[src/rtl/mem_lsu_port.sv]
// Load/store initiator between the MEM stage and the async-read byte memory.
// Define MEM_LSU_MISALIGN_CHECK_EN to flag misaligned accesses instead of force-aligning them.
module mem_lsu_port #(
  parameter int ADDR_WIDTH = 21,
  parameter int DATA_WIDTH = 32
) (
  input  logic                    clk,
  input  logic                    reset,
  input  logic                    req_valid,
  output logic                    req_ready,
  input  logic [2:0]              req_op,
  input  logic [ADDR_WIDTH-1:0]   req_addr,
  input  logic [DATA_WIDTH-1:0]   req_wdata,
  output logic                    resp_valid,
  input  logic                    resp_ready,
  output logic [DATA_WIDTH-1:0]   resp_rdata,
  output logic                    resp_err,
  output logic [ADDR_WIDTH-1:0]   mem_addr,
  input  logic [DATA_WIDTH-1:0]   mem_rdata,
  output logic [ADDR_WIDTH-1:0]   dw_addr,
  output logic [DATA_WIDTH-1:0]   dw_data,
  output logic [(DATA_WIDTH>>3)-1:0] dw_mask,
  output logic                    dw_en
);
  localparam int MASK_WIDTH = DATA_WIDTH >> 3;

  typedef enum logic [1:0] {IDLE, ACCESS, RESP} state_t;

  typedef struct packed {
    logic [2:0]            op;
    logic [ADDR_WIDTH-1:0] addr;
    logic [DATA_WIDTH-1:0] wdata;
    logic                  err;
  } req_t;

  state_t state, state_nxt;
  req_t   lat;

  logic                  is_half, is_word, acc_err;
  logic [ADDR_WIDTH-1:0] acc_addr;

  always_comb begin
    is_half  = (req_op == 3'd2) || (req_op == 3'd3) || (req_op == 3'd6);
    is_word  = (req_op == 3'd4) || (req_op == 3'd7);
    acc_addr = req_addr;
    acc_err  = 1'b0;
`ifdef MEM_LSU_MISALIGN_CHECK_EN
    acc_err  = (is_half && req_addr[0]) || (is_word && (req_addr[1:0] != 2'b00));
`else
    // Without the check, drop the offending low bits so the access stays aligned.
    if (is_half) acc_addr[0]   = 1'b0;
    if (is_word) acc_addr[1:0] = 2'b00;
`endif
  end

  always_comb begin
    state_nxt = state;
    case (state)
      IDLE:    if (req_valid)  state_nxt = ACCESS;
      ACCESS:                  state_nxt = RESP;
      RESP:    if (resp_ready) state_nxt = IDLE;
      default:                 state_nxt = IDLE;
    endcase
  end

  logic                  is_store;
  logic [1:0]            off;
  logic [DATA_WIDTH-1:0] shifted, load_ext;

  assign is_store = lat.op[2] & (lat.op[1] | lat.op[0]);
  assign off      = lat.addr[1:0];
  assign shifted  = mem_rdata >> {off, 3'b000};

  always_comb begin
    case (lat.op)
      3'd0:    load_ext = {{24{shifted[7]}}, shifted[7:0]};
      3'd1:    load_ext = {24'd0, shifted[7:0]};
      3'd2:    load_ext = {{16{shifted[15]}}, shifted[15:0]};
      3'd3:    load_ext = {16'd0, shifted[15:0]};
      3'd4:    load_ext = mem_rdata;
      default: load_ext = '0;
    endcase
  end

  always_ff @(posedge clk) begin
    if (reset) begin
      state      <= IDLE;
      lat        <= '0;
      resp_rdata <= '0;
      resp_err   <= 1'b0;
    end else begin
      state <= state_nxt;
      if (state == IDLE && req_valid)
        lat <= '{op: req_op, addr: acc_addr, wdata: req_wdata, err: acc_err};
      if (state == ACCESS) begin
        resp_rdata <= (is_store || lat.err) ? '0 : load_ext;
        resp_err   <= lat.err;
      end
    end
  end

  assign req_ready  = (state == IDLE);
  assign resp_valid = (state == RESP);
  assign mem_addr   = {lat.addr[ADDR_WIDTH-1:2], 2'b00};
  assign dw_addr    = {lat.addr[ADDR_WIDTH-1:2], 2'b00};

  // Reset gates the strobe so a store caught mid-ACCESS never commits.
  assign dw_en = (state == ACCESS) && is_store && !lat.err && !reset;

  always_comb begin
    dw_mask = '0;
    if (dw_en) begin
      case (lat.op)
        3'd5:    dw_mask = MASK_WIDTH'(4'b0001 << off);
        3'd6:    dw_mask = MASK_WIDTH'(4'b0011 << off);
        default: dw_mask = '1;
      endcase
    end
  end

  logic [MASK_WIDTH-1:0][7:0] lane_data;

  for (genvar i = 0; i < MASK_WIDTH; i++) begin : g_lane
    assign lane_data[i] = (lat.op == 3'd5) ? lat.wdata[7:0] :
                          (lat.op == 3'd6) ? lat.wdata[8*(i%2) +: 8] :
                                             lat.wdata[8*i +: 8];
  end

  assign dw_data = lane_data;
endmodule

[config.mk]
export PLATFORM = asap7
export DESIGN_NAME = mem_lsu_port
export DESIGN_NICKNAME = d
export VERILOG_FILES = /design/src/rtl/mem_lsu_port.sv
export SDC_FILE = /design/constraint.sdc
export NUM_CORES = 1
export LEC_CHECK = 0
export ABC_AREA = 1
export BUFFER_PORTS_ARGS = -buffer_cell BUFx2_ASAP7_75t_R
export CAP_MARGIN = 20
export CORE_ASPECT_RATIO = 0.6
export CORE_MARGIN = 0.5
export CORE_UTILIZATION = 34
export CORNER = WC
export CTS_BUF_LIST = BUFx4_ASAP7_75t_R BUFx8_ASAP7_75t_R
export DETAILED_ROUTE_END_ITERATION = 10
export PLACE_DENSITY = 0.72
export RECOVER_POWER = 50
export SKIP_CTS_REPAIR_TIMING = 1
export SYNTH_ARGS = -nofsm -noshare
export SYNTH_HDL_FRONTEND = slang
export SYNTH_SLANG_ARGS = --single-unit
[constraint.sdc]
# times in ps, capacitances in fF
create_clock -name clk -period 325 [get_ports clk]
set_input_delay 32.5 -clock clk [delete_from_list [all_inputs] [get_ports clk]]
set_output_delay 32.5 -clock clk [all_outputs]
set_load 10 [all_outputs]
==> summary.md, run 1 <==
| Metric | Value |
|---|---|
| Slew Limit Headroom | `0.369` |
| Startpoint Class | `flip-flop` |
| Worst EP arrival | `451 ps` |
| Most frequent cell after synthesis | `OA21x2` |
| Top post-synthesis cells by area | `DFFHQNx1 33%, OA21x2 16%, AOI21x1 9.7%` |
| Synth Instances | `697` |
| Global-route wire length before repair | `3.06 mm` |
| Worst-Margin Slew | `202 ps` |
| Fin crit period | `484 ps` |
| Worst skew pair latency | `99 ps` |
| Drt wl/cell | `1.99 um` |
| Vias per inst | `6.44` |
| Fin crit share | `1.49` |
| Cell mode on critical path | `BUFx6f` |
| Final ANT Viol Nets | `0` |
| Flops & latches, synth | `90` |
| Largest net degree at the start of global routing | `35` |
| Num CTS Buffers | `9` |
| Reg clk slew, reported paths | `43 ps` |
| Fin. Hold Viols | `0` |
| Syn. warnings | `1` |
| Core area | `228 um2` |
| Area grow syn2layout | `47.8%` |
| Post-synth top area share | `0.332` |
| Unrepaired setup endpoints after global routing | `true` |
| Worst vdd ir | `2.70 mV` |
| FP Rows | `43` |
| FFs w/ async S/R, synth | `0` |
| H-tree levels | `3` |
| CTS tree | `built` |
| Syn Std Cell Area | `79.1 um2` |
| Max-slew violation count | `0` |
| MaxCap Viol Count | `0` |
| Fraction of layout cells with a size suffix above 1 | `0.591` |
| Leakage | `1680 nW` |
| Main combinational cell family by area after synthesis | `compound AO/OA/AOI/OAI gates` |
| Cell Pwr Density | `7220 nW/um2` |
| Gpl congestion | `0.574` |
| Clk root buf | `BUFx4` |
| Post-synth top cells | `122 x OA21x2, 117 x INVx1, 90 x DFFHQNx1` |
| Status | `finished, violations left` |
| Buffer and inverter count on the worst path | `3` |
| Placed inst area | `95.4 um2` |
| IO Port Bufs | `200` |
| Post-DP HPWL | `1.59 mm` |
| Syn Area/Cell | `0.113 um2` |
| Final worst slack | `-159 ps` |
| Critical-path cell list | `BUFx3 > AND3x4 > NOR2x2 > BUFx6f > NOR2x1 > AO21x2 > BUFx6f` |
| DP Worst Slack | `-65.7 ps` |
| CP max-delay cell | `DFFHQNx1` |
| Drt drc | `0` |
| Die Span Y | `12.8 um` |
| Failing checks | `negative setup slack` |
| XOR/XNOR Fraction of Synth Area | `0` |
| Number of global-route vias before repair | `5991` |
| Classification of the worst setup path | `reg2out` |
| Via count | `7454` |
| Worst Skew | `7.48 ps` |
| Die Width | `20.7 um` |
| Worst min-delay path class | `in2reg` |
| Fraction of the mapped netlist area in adder cells | `0` |
| Ys flop type | `DFFHQNx1` |
| CP Max Fanout | `5` |
| Critical Path End Type | `output pin` |
| Routed wire length | `2.30 mm` |
| Starting Density | `0.348` |
| Family with the most delay on the worst path | `buffers and inverters` |
| Die area | `265 um2` |
| Initial DRT Pass Iterations | `2` |
| N_diodes | `0` |
| Iter 0 DRT Violations | `117` |
| Longest Clk Path Bufs | `2` |
| Synth cell types | `24` |
| Gr ovfl total | `0` |
| Seq/Total Area, Yosys | `0.332` |
| Gr usage total | `0.0914` |
| Simple-gate share of the synthesized area | `0.124` |
| Complex-gate fraction of the synthesized area | `0.378` |
| Max incr delay on CP | `104 ps` |
| Final setup violation count | `102` |
| FMAX | `2.07 GHz` |
| Final #Nets | `1159` |
| CP required | `293 ps` |
| CTS sink cnt | `90` |
| Io pins | `206` |
| Largest area contributor in the netlist | `DFFHQNx1` |
| Post-Layout Inst Area | `117 um2` |
-- final timing paths --
kind                          startpoint                          end  slack [ps]  cells after the start
max                 lat[54]$_SDFFE_PP0P_                  dw_data[20]        -159                      7
min                        mem_rdata[23]  resp_rdata[23]$_SDFFE_PP0P_           1                      5
max reg2reg         lat[55]$_SDFFE_PP0P_  resp_rdata[10]$_SDFFE_PP0P_         -68                      9
min reg2reg  resp_rdata[19]$_SDFFE_PP0P_  resp_rdata[19]$_SDFFE_PP0P_          98                      2
-- report_power, final --
part	switching (W)	internal, W	leakage (nW)
combinational	0.000238	0.000170	1410
clock	0.0000894	0.0000481	21.8
sequential	0.0000108	0.000287	249
total	0.000338	0.000505	1680
-- cells in the final DEF, fill, tap and decap left out, types with 18 or more instances in the layout --
master,instances
AOI21x1,66
BUFx6f,47
BUFx3,34
BUFx2,344
AO21x1,44
AND3x1,18
INVx1,112
NOR2x1,45
AO21x2,18
DFFHQNx1,90
NAND2x1,27
OA21x2,122
-- worst min-delay path: stages --
cell,delay (ps)
BUFx2,25
INVx1,18
NOR2x1,21
AOI21x1,15
AOI21x1,14
-- metrics by stage --
step	instances	TNS [ps]	total power (W)	util	hold WS, ps
5_1_grt	1158	-7874	0.000869	0.514	0.239
3_3_place_gp	955	-2595	0.000643	0.419	71.3
6_report	1158	-6547	0.000845	0.514	1.26
2_1_floorplan	701	-1690	0.000581	-	37.5
4_1_cts	971	-7026	0.000775	0.425	-42.7
3_5_place_dp	955	-3001	0.000644	0.419	71.9
-- registers in the layout, indices dropped and copies added, names as in the netlist --
| register | flops |
|---|---|
| resp_rdata | 32 |
| lat | 29 |
| dw_addr | 19 |
| dw_data | 8 |
| state | 2 |
-- kinds of logic (layout without fill, tap and decap cells) --
| kind of cell | after synthesis | in the layout |
|---|---|---|
| AOI/OAI and AO/OA | 280 | 280 |
| buffers and inverters | 218 | 588 |
| DFF | 90 | 90 |
| other | 1 | 5 |
| and+or+nand+nor | 108 | 109 |
-- metal layers --
metal,share of wire,global-route usage,wire length (um),vias up
M7,0,0,0,-
M2,0.44,0.255,1010,3866
M3,0.40,0.129,922,537
M4,0.13,0.0449,293,115
M1,-,-,-,2934
M6,0,0,0,0
M5,0.032,0.0253,73,2
-- layout make-up --
cell class	count	area (um2)
Timing Repair inverter	2	0.204
Timing Repair Buffer	448	40.1
Clock inverter	6	0.394
Tap cell	86	2.51
Fill cell	1157	111
Tie cell	5	0.219
Clock buffer	10	1.02
Sequential cell	90	26.2
Inverter	122	5.67
Multi-Input combinational cell	389	40.6
Power figures use the tool's default switching activity.
==> run 2, diff against run 1 <==
ABC_AREA = not set   (was 1)
PLACE_DENSITY = 0.71   (was 0.72)
==> run 2 against run 1 <==
Compared with the run above:
- the run still ends with negative setup slack unresolved
- combinational power down 1%
- via count is 0.35% lower
- wire length decreased by 1.1%
- non-clock buffer count fell by 14
- sequential share of layout area increased by 0.28 points
- sequential power rose by 2%
- critical path depth shrank 1
- area after synthesis up 6.5%
- synthesized cell count rose by 1.0%
- register-to-register slack improved by 2 ps
- hold slack improved by 6.5 ps
- total power grew 1.1%
- critical path type unchanged
==> summary.md, run 2 <==
| Metric | Value |
|---|---|
| Seq/Total Area, Yosys | `0.311 (-0.0203)` |
| Leakage | `1590 nW (-5.6%)` |
| Worst EP arrival | `446 ps (-5 ps)` |
| Gpl congestion | `0.570 (-0.78%)` |
| Max-slew violation count | `0 (unchanged)` |
| Num CTS Buffers | `9 (unchanged)` |
| Failing checks | `negative setup slack` |
| M4 Routed Length | `296 um (+1.0%)` |
| Fraction of layout cells with a size suffix above 1 | `0.634 (+0.0429)` |
| Core area | `246 um2 (+8.1%)` |
| Hold path cells | `3 (-2)` |
| Critical-path cell list | `INVx3 > OR3x2 > BUFx3 > NAND2x1 > OA21x2 > BUFx4f` |
| Gr ovfl total | `0 (unchanged)` |
| Number of global-route vias before repair | `5900 (-1.5%)` |
| CTS tree | `built` |
| Total chip power | `0.000854 W (+1.1%)` |
| Post-synth top cells | `146 x BUFx2, 90 x DFFHQNx1, 80 x INVx1` |
| Post-DP HPWL | `1.56 mm (-1.7%)` |
| Clk root buf | `BUFx4` |
| Longest Clk Path Bufs | `2 (unchanged)` |
| Fin. Hold Viols | `0 (unchanged)` |
| Fin crit share | `1.47 (-0.0158)` |
| Hold WS | `7.72 ps (+6.47 ps)` |
| Reg clk slew, reported paths | `45 ps (+2 ps)` |
| Worst min-delay path class | `in2reg` |
| Setup tns final | `-8588 ps (-2041 ps)` |
| Cell Pwr Density | `7390 nW/um2 (+2.3%)` |
| Largest net degree at the start of global routing | `58 (+66%)` |
| Worst vdd ir | `2.01 mV (-26%)` |
| Critical Path End Type | `output pin` |
| FP Rows | `45 (+4.7%)` |
| Final setup violation count | `119 (+17%)` |
| Most frequent cells in the layout | `328 x BUFx2, 89 x DFFHQNx1, 75 x OA211x2` |
| Slew Limit Headroom | `0.633 (+0.264)` |
| Register with the most flip-flops | `resp_rdata` |
| N_diodes | `0 (unchanged)` |
| Final worst slack | `-154 ps (+5.13 ps)` |
| CTS sink cnt | `90 (unchanged)` |
| Final ANT Viol Nets | `0 (unchanged)` |
| Reg-to-reg slack, setup | `-67 ps (+2 ps)` |
| FFs w/ async S/R, synth | `0 (unchanged)` |
| Fin crit period | `479 ps (-5.13 ps)` |
| Routed wire length | `2.28 mm (-1.1%)` |
| Placed inst area | `95.0 um2 (-0.38%)` |
| Worst skew pair latency | `98 ps (about the same)` |
| Flops & latches, synth | `90 (unchanged)` |
| Syn Area/Cell | `0.120 um2 (+5.5%)` |
| Max reg flops | `32 (unchanged)` |
| Iter 0 DRT Violations | `209 (+79%)` |
| R2R Path End | `lat[18]$_SDFFE_PP0P_` |
| CP Max Fanout | `6 (+1)` |
| Synth cell types | `34 (+42%)` |
| Drt wl/cell | `2.11 um (+6.0%)` |
| Area grow syn2layout | `37.2%` |
| Io pins | `206 (unchanged)` |
| Buffer and inverter count on the worst path | `3 (unchanged)` |
| Synth Instances | `704 (+1.0%)` |
| Initial DRT Pass Iterations | `4 (+2)` |
| Fill count | `1181 (+2.1%)` |
| Hold-critical path endpoint | `lat[9]$_SDFFE_PP0P_` |
| CP required | `293 ps (about the same)` |
| Final #Nets | `1077 (-7.1%)` |
| FMAX | `2.09 GHz (+1.1%)` |
| Die Width | `21.3 um (+3.1%)` |
| Die Span Y | `13.2 um (+3.0%)` |
| CP max-delay cell | `DFFHQNx1` |
| Via count | `7428 (-0.35%)` |
| Syn. warnings | `1 (unchanged)` |
| Family with the most delay on the worst path | `flip-flops` |
| Fin util | `0.470 (-0.0441)` |
| Post-synth top area share | `0.311 (-0.0203)` |
| Worst Skew | `6.05 ps (-1.42 ps)` |
| Syn Std Cell Area | `84.3 um2 (+6.5%)` |
| Worst-Margin Slew | `117 ps (-84.6 ps)` |
| Unrepaired setup endpoints after global routing | `true` |
| Drt drc | `0 (unchanged)` |
| Die area | `281 um2 (+6.1%)` |
| M2 Wirelength | `972 um (-4.0%)` |
| IO Port Bufs | `200 (unchanged)` |
| Gr usage total | `0.0844 (-0.00696)` |
| Reg-to-reg startpoint | `state[1]$_SDFFE_PP0P_` |
| Ys flop type | `DFFHQNx1` |
| Post-Layout Inst Area | `116 um2 (-1.2%)` |
| Area occupied by multi-input gates | `42.5 um2 (+4.6%)` |
| Max incr delay on CP | `111 ps (+8 ps)` |
| Hold Startpoint | `req_wdata[8]` |
| Reg2Reg Depth | `8 (-1)` |
| Top post-synthesis cells by area | `DFFHQNx1 31%, BUFx2 13%, OA211x2 10%` |
| Starting Density | `0.342 (-0.00510)` |
| Largest area contributor in the netlist | `DFFHQNx1` |
| Most common cell after layout, fill and taps aside | `BUFx2` |
| Most frequent cell after synthesis | `BUFx2` |
| Vias per inst | `6.88 (+6.8%)` |
| Global-route wire length before repair | `2.97 mm (-2.8%)` |
| MaxCap Viol Count | `0 (unchanged)` |
| Startpoint Class | `flip-flop` |
| Sequential cell area | `26.3 um2 (about the same)` |
| H-tree levels | `3 (unchanged)` |
| M3 WL | `937 um (+1.6%)` |
| Status | `finished, violations left` |
| Classification of the worst setup path | `reg2out` |
==> run 2: changes by cell type after synthesis, sizes merged, moves of 7 or more <==
cell    previous run  this run
OA31               0        23
NOR2              50         5
OA21             122        25
AND4               0        11
BUF               96       169
AOI221             0         7
OAI22             13         0
OR3                1        11
OAI21             10         0
OA211              0        75
INV              122        82
NAND2             30        50
AOI21             66        40
==> run 2: layer usage <==
layer  global-route usage  share of wire  vias to the layer above
M7                      0              0                        -
M6                      0              0                        0
M5                 0.0236          0.031                        0
M4                 0.0446           0.13                      131
M3                  0.125           0.41                      574
M2                  0.226           0.43                     3863
M1                      -              -                     2860
==> run 2: power breakdown <==
| part | switching (W) | total, W | internal, W |
|---|---|---|---|
| registers | 0.0000168 | 0.000303 | 0.000286 |
| logic | 0.000230 | 0.000405 | 0.000174 |
| clock network | 0.0000971 | 0.000146 | 0.0000485 |
==> run 2: kinds of logic (layout without fill, tap and decap cells) <==
kind of cell / after synthesis / after routing / synth area share
adders and majority gates: 1 / 1 / 0.00156
AOI/OAI and AO/OA: 247 / 247 / 0.361
other: 1 / 5 / 0.000519
and+or+nand+nor: 112 / 113 / 0.121
xor gates and xnor gates: 2 / 2 / 0.00381
buffers and inverters: 251 / 532 / 0.201
DFF: 90 / 90 / 0.311
==> run 2: layout make-up <==
| cell class | count | share of cell area |
|---|---|---|
| Inverter | 82 | 0.0329 |
| Tie cell | 5 | 0.00189 |
| Tap cell | 90 | 0.0227 |
| Sequential cell | 90 | 0.227 |
| Multi-Input combinational cell | 363 | 0.368 |
| Clock inverter | 7 | 0.00896 |
| Clock buffer | 9 | 0.00795 |
| Timing Repair Buffer | 434 | 0.331 |
==> run 2: worst max path at each step <==
stage	startpoint	to	slack, ps	depth (start not counted)
6_report	lat[55]$_SDFFE_PP0P_	dw_data[14]	-154	6
5_1_grt	lat[54]$_SDFFE_PP0P_	dw_data[18]	-168	6
4_1_cts	lat[55]$_SDFFE_PP0P_	dw_data[13]	-173	6
3_5_place_dp	lat[55]$_SDFFE_PP0P_	dw_data[13]	-54	6
3_3_place_gp	lat[55]$_SDFFE_PP0P_	dw_data[23]	-50	6
2_1_floorplan	lat[55]$_SDFFE_PP0P_	dw_data[19]	-76	7
==> run 2: tightest hold or removal path: cells and delay by family <==
| family | cells | cell delay [ps] |
|---|---|---|
| buf+inv | 2 | 54 |
| compound gates | 1 | 46 |
==> run 2: per-stage QoR <==
stage / setup slack [ps] / std cells
final: -154 / 1080
after global routing: -168 / 1080
after CTS: -173 / 906
after detailed placement: -53.9 / 890
after global placement: -49.6 / 890
after floorplan: -76.4 / 708
==> run 3, diff against run 2 <==
PLACE_DENSITY = 0.69   (was 0.71)
clock period = 600 ps   (was 325 ps; I/O delays follow)
==> run 3 against run 2 <==
Compared with the run above:
- the run now ends clean
- hold slack lost 2.0 ps
- highest routed layer unchanged
- via count decreased by 13%
- critical path type unchanged
- final cell count fell by 16%
- clock skew is 0.16 ps higher
==> summary.md, run 3 (synthesis gave the netlist of run 2 again) <==
| Metric | Value |
|---|---|
| Slew Limit Headroom | `0.205 (-0.428)` |
| Reg-to-reg slack, setup | `50 ps (+117 ps)` |
| Classification of the worst setup path | `reg2out` |
| Final ANT Viol Nets | `0 (unchanged)` |
| Leakage | `1150 nW (-27%)` |
| Fin util | `0.386 (-0.0834)` |
| Area grow syn2layout | `12.8%` |
| Drt wl/cell | `2.22 um (+5.4%)` |
| CP max-delay cell | `DFFHQNx1` |
| Routed wire length | `2.03 mm (-11%)` |
| Core area | `246 um2 (unchanged)` |
| Final setup violation count | `0 (-100%)` |
| Worst Skew | `6.21 ps (+0.158 ps)` |
| DP Worst Slack | `96.3 ps (+150 ps)` |
| Gr usage total | `0.0847 (+0.000249)` |
| Family with the most delay on the worst path | `simple AND/OR/NAND/NOR gates` |
| Reg clk slew, reported paths | `44 ps (-2 ps)` |
| Worst EP arrival | `516 ps (+70 ps)` |
| Largest net degree at the start of global routing | `60 (+3.4%)` |
| Max-slew violation count | `0 (unchanged)` |
| Fin crit share | `0.960` |
| CP required | `540 ps (+248 ps)` |
| CP Max Fanout | `25 (+19)` |
| Starting Density | `0.342 (unchanged)` |
| Critical Path End Type | `output pin` |
| Worst min-delay path class | `in2reg` |
| CTS tree | `built` |
| Vias per inst | `7.12 (+3.5%)` |
| Max incr delay on CP | `133 ps (+22 ps)` |
| Global-route wire length before repair | `2.97 mm (-0.10%)` |
| Iter 0 DRT Violations | `185 (-11%)` |
| N_diodes | `0 (unchanged)` |
| Die Width | `21.3 um (unchanged)` |
| Final cell count without fillers | `912 (-16%)` |
| Setup tns final | `0 ps (+8588 ps)` |
| Io pins | `206 (unchanged)` |
| IO Port Bufs | `200 (unchanged)` |
| Startpoint Class | `flip-flop` |
| Num CTS Buffers | `9 (unchanged)` |
| Longest Clk Path Bufs | `2 (unchanged)` |
| Gr ovfl total | `0 (unchanged)` |
| Number of global-route vias before repair | `5702 (-3.4%)` |
| Reg2Reg Depth | `5 (-3)` |
| MaxCap Viol Count | `0 (unchanged)` |
| Most frequent cells in the layout | `262 x BUFx2, 88 x DFFHQNx1, 79 x INVx1` |
| Fin crit period | `576 ps` |
| Clk root buf | `BUFx4` |
| Die Span Y | `13.2 um (unchanged)` |
| Post-DP HPWL | `1.49 mm (-4.3%)` |
| Drt drc | `0 (unchanged)` |
| Worst-Margin Slew | `255 ps (+137 ps)` |
| Die area | `281 um2 (unchanged)` |
| Worst vdd ir | `1.14 mV (-43%)` |
| Inst Count DP | `844 (-5.2%)` |
| Hold path cells | `3 (unchanged)` |
| Status | `complete, no violations` |
| H-tree levels | `3 (unchanged)` |
| Gpl congestion | `0.583 (+2.3%)` |
| Final #Nets | `909 (-16%)` |
| Register with the most flip-flops | `resp_rdata` |
| Fin. Hold Viols | `0 (unchanged)` |
| Final worst slack | `24.1 ps (+178 ps)` |
| Critical path depth in cells | `4 (-2)` |
| Unrepaired setup endpoints after global routing | `false` |
| FP Rows | `45 (unchanged)` |
| FMAX | `1.74 GHz` |
| CTS sink cnt | `90 (unchanged)` |
| Most common cell after layout, fill and taps aside | `BUFx2` |
| Cell Pwr Density | `4450 nW/um2 (-40%)` |
| Initial DRT Pass Iterations | `4 (unchanged)` |
| Max reg flops | `32 (unchanged)` |
| Fraction of layout cells with a size suffix above 1 | `0.521 (-0.114)` |
| Critical-path cell list | `OR3x4 > NAND2x2 > AOI21x1 > BUFx2` |
| Via count | `6492 (-13%)` |
| Buffer and inverter count on the worst path | `1 (-2)` |
| Worst skew pair latency | `96 ps (-2 ps)` |
[run 3: stage by stage]
step	cell area (um2)	power [W]	hold WS [ps]
global placement	89.6	0.000341	88.6
global route	95.0	0.000436	0.211
CTS	91.2	0.000420	-20.3
finish	95.0	0.000423	5.72
detailed placement	89.6	0.000342	91.3
floorplan	84.4	0.000326	77.9
[run 3: tightest hold or removal path, cell delays in order]
cell	delay [ps]
BUFx2	28
AOI21x1	18
AOI221x1	22
[run 3: metal layers]
metal / wire length, um / track usage / share of wire / vias to the layer above
M6: 0 / 0 / 0 / 0
M3: 783 / 0.129 / 0.39 / 451
M7: 0 / 0 / 0 / -
M4: 282 / 0.0506 / 0.14 / 114
M5: 83 / 0.0268 / 0.041 / 0
M1: - / - / - / 2523
M2: 876 / 0.215 / 0.43 / 3404
[run 3: worst paths after layout]
path | startpoint | end
worst min-delay path | mem_rdata[3] | resp_rdata[3]$_SDFFE_PP0P_
worst max register to register | state[1]$_SDFFE_PP0P_ | lat[22]$_SDFFE_PP0P_
worst min register to register | resp_rdata[3]$_SDFFE_PP0P_ | resp_rdata[3]$_SDFFE_PP0P_
worst max-delay path | lat[56]$_SDFFE_PP0P_ | dw_data[17]
[run 3: report_power, final]
part	internal, W	switching, W	leakage [nW]
clock	0.0000344	0.0000477	27.7
combinational	0.0000623	0.000112	873
sequential	0.000155	0.0000104	250
[run 3: layout make-up]
cell class	count	area (um2)
Timing Repair Buffer	267	19.6
Tie cell	5	0.219
Inverter	82	3.65
Clock buffer	12	1.37
Tap cell	90	2.62
Fill cell	1221	151
Sequential cell	90	26.3
Clock inverter	4	0.306
Multi-Input combinational cell	362	41.0
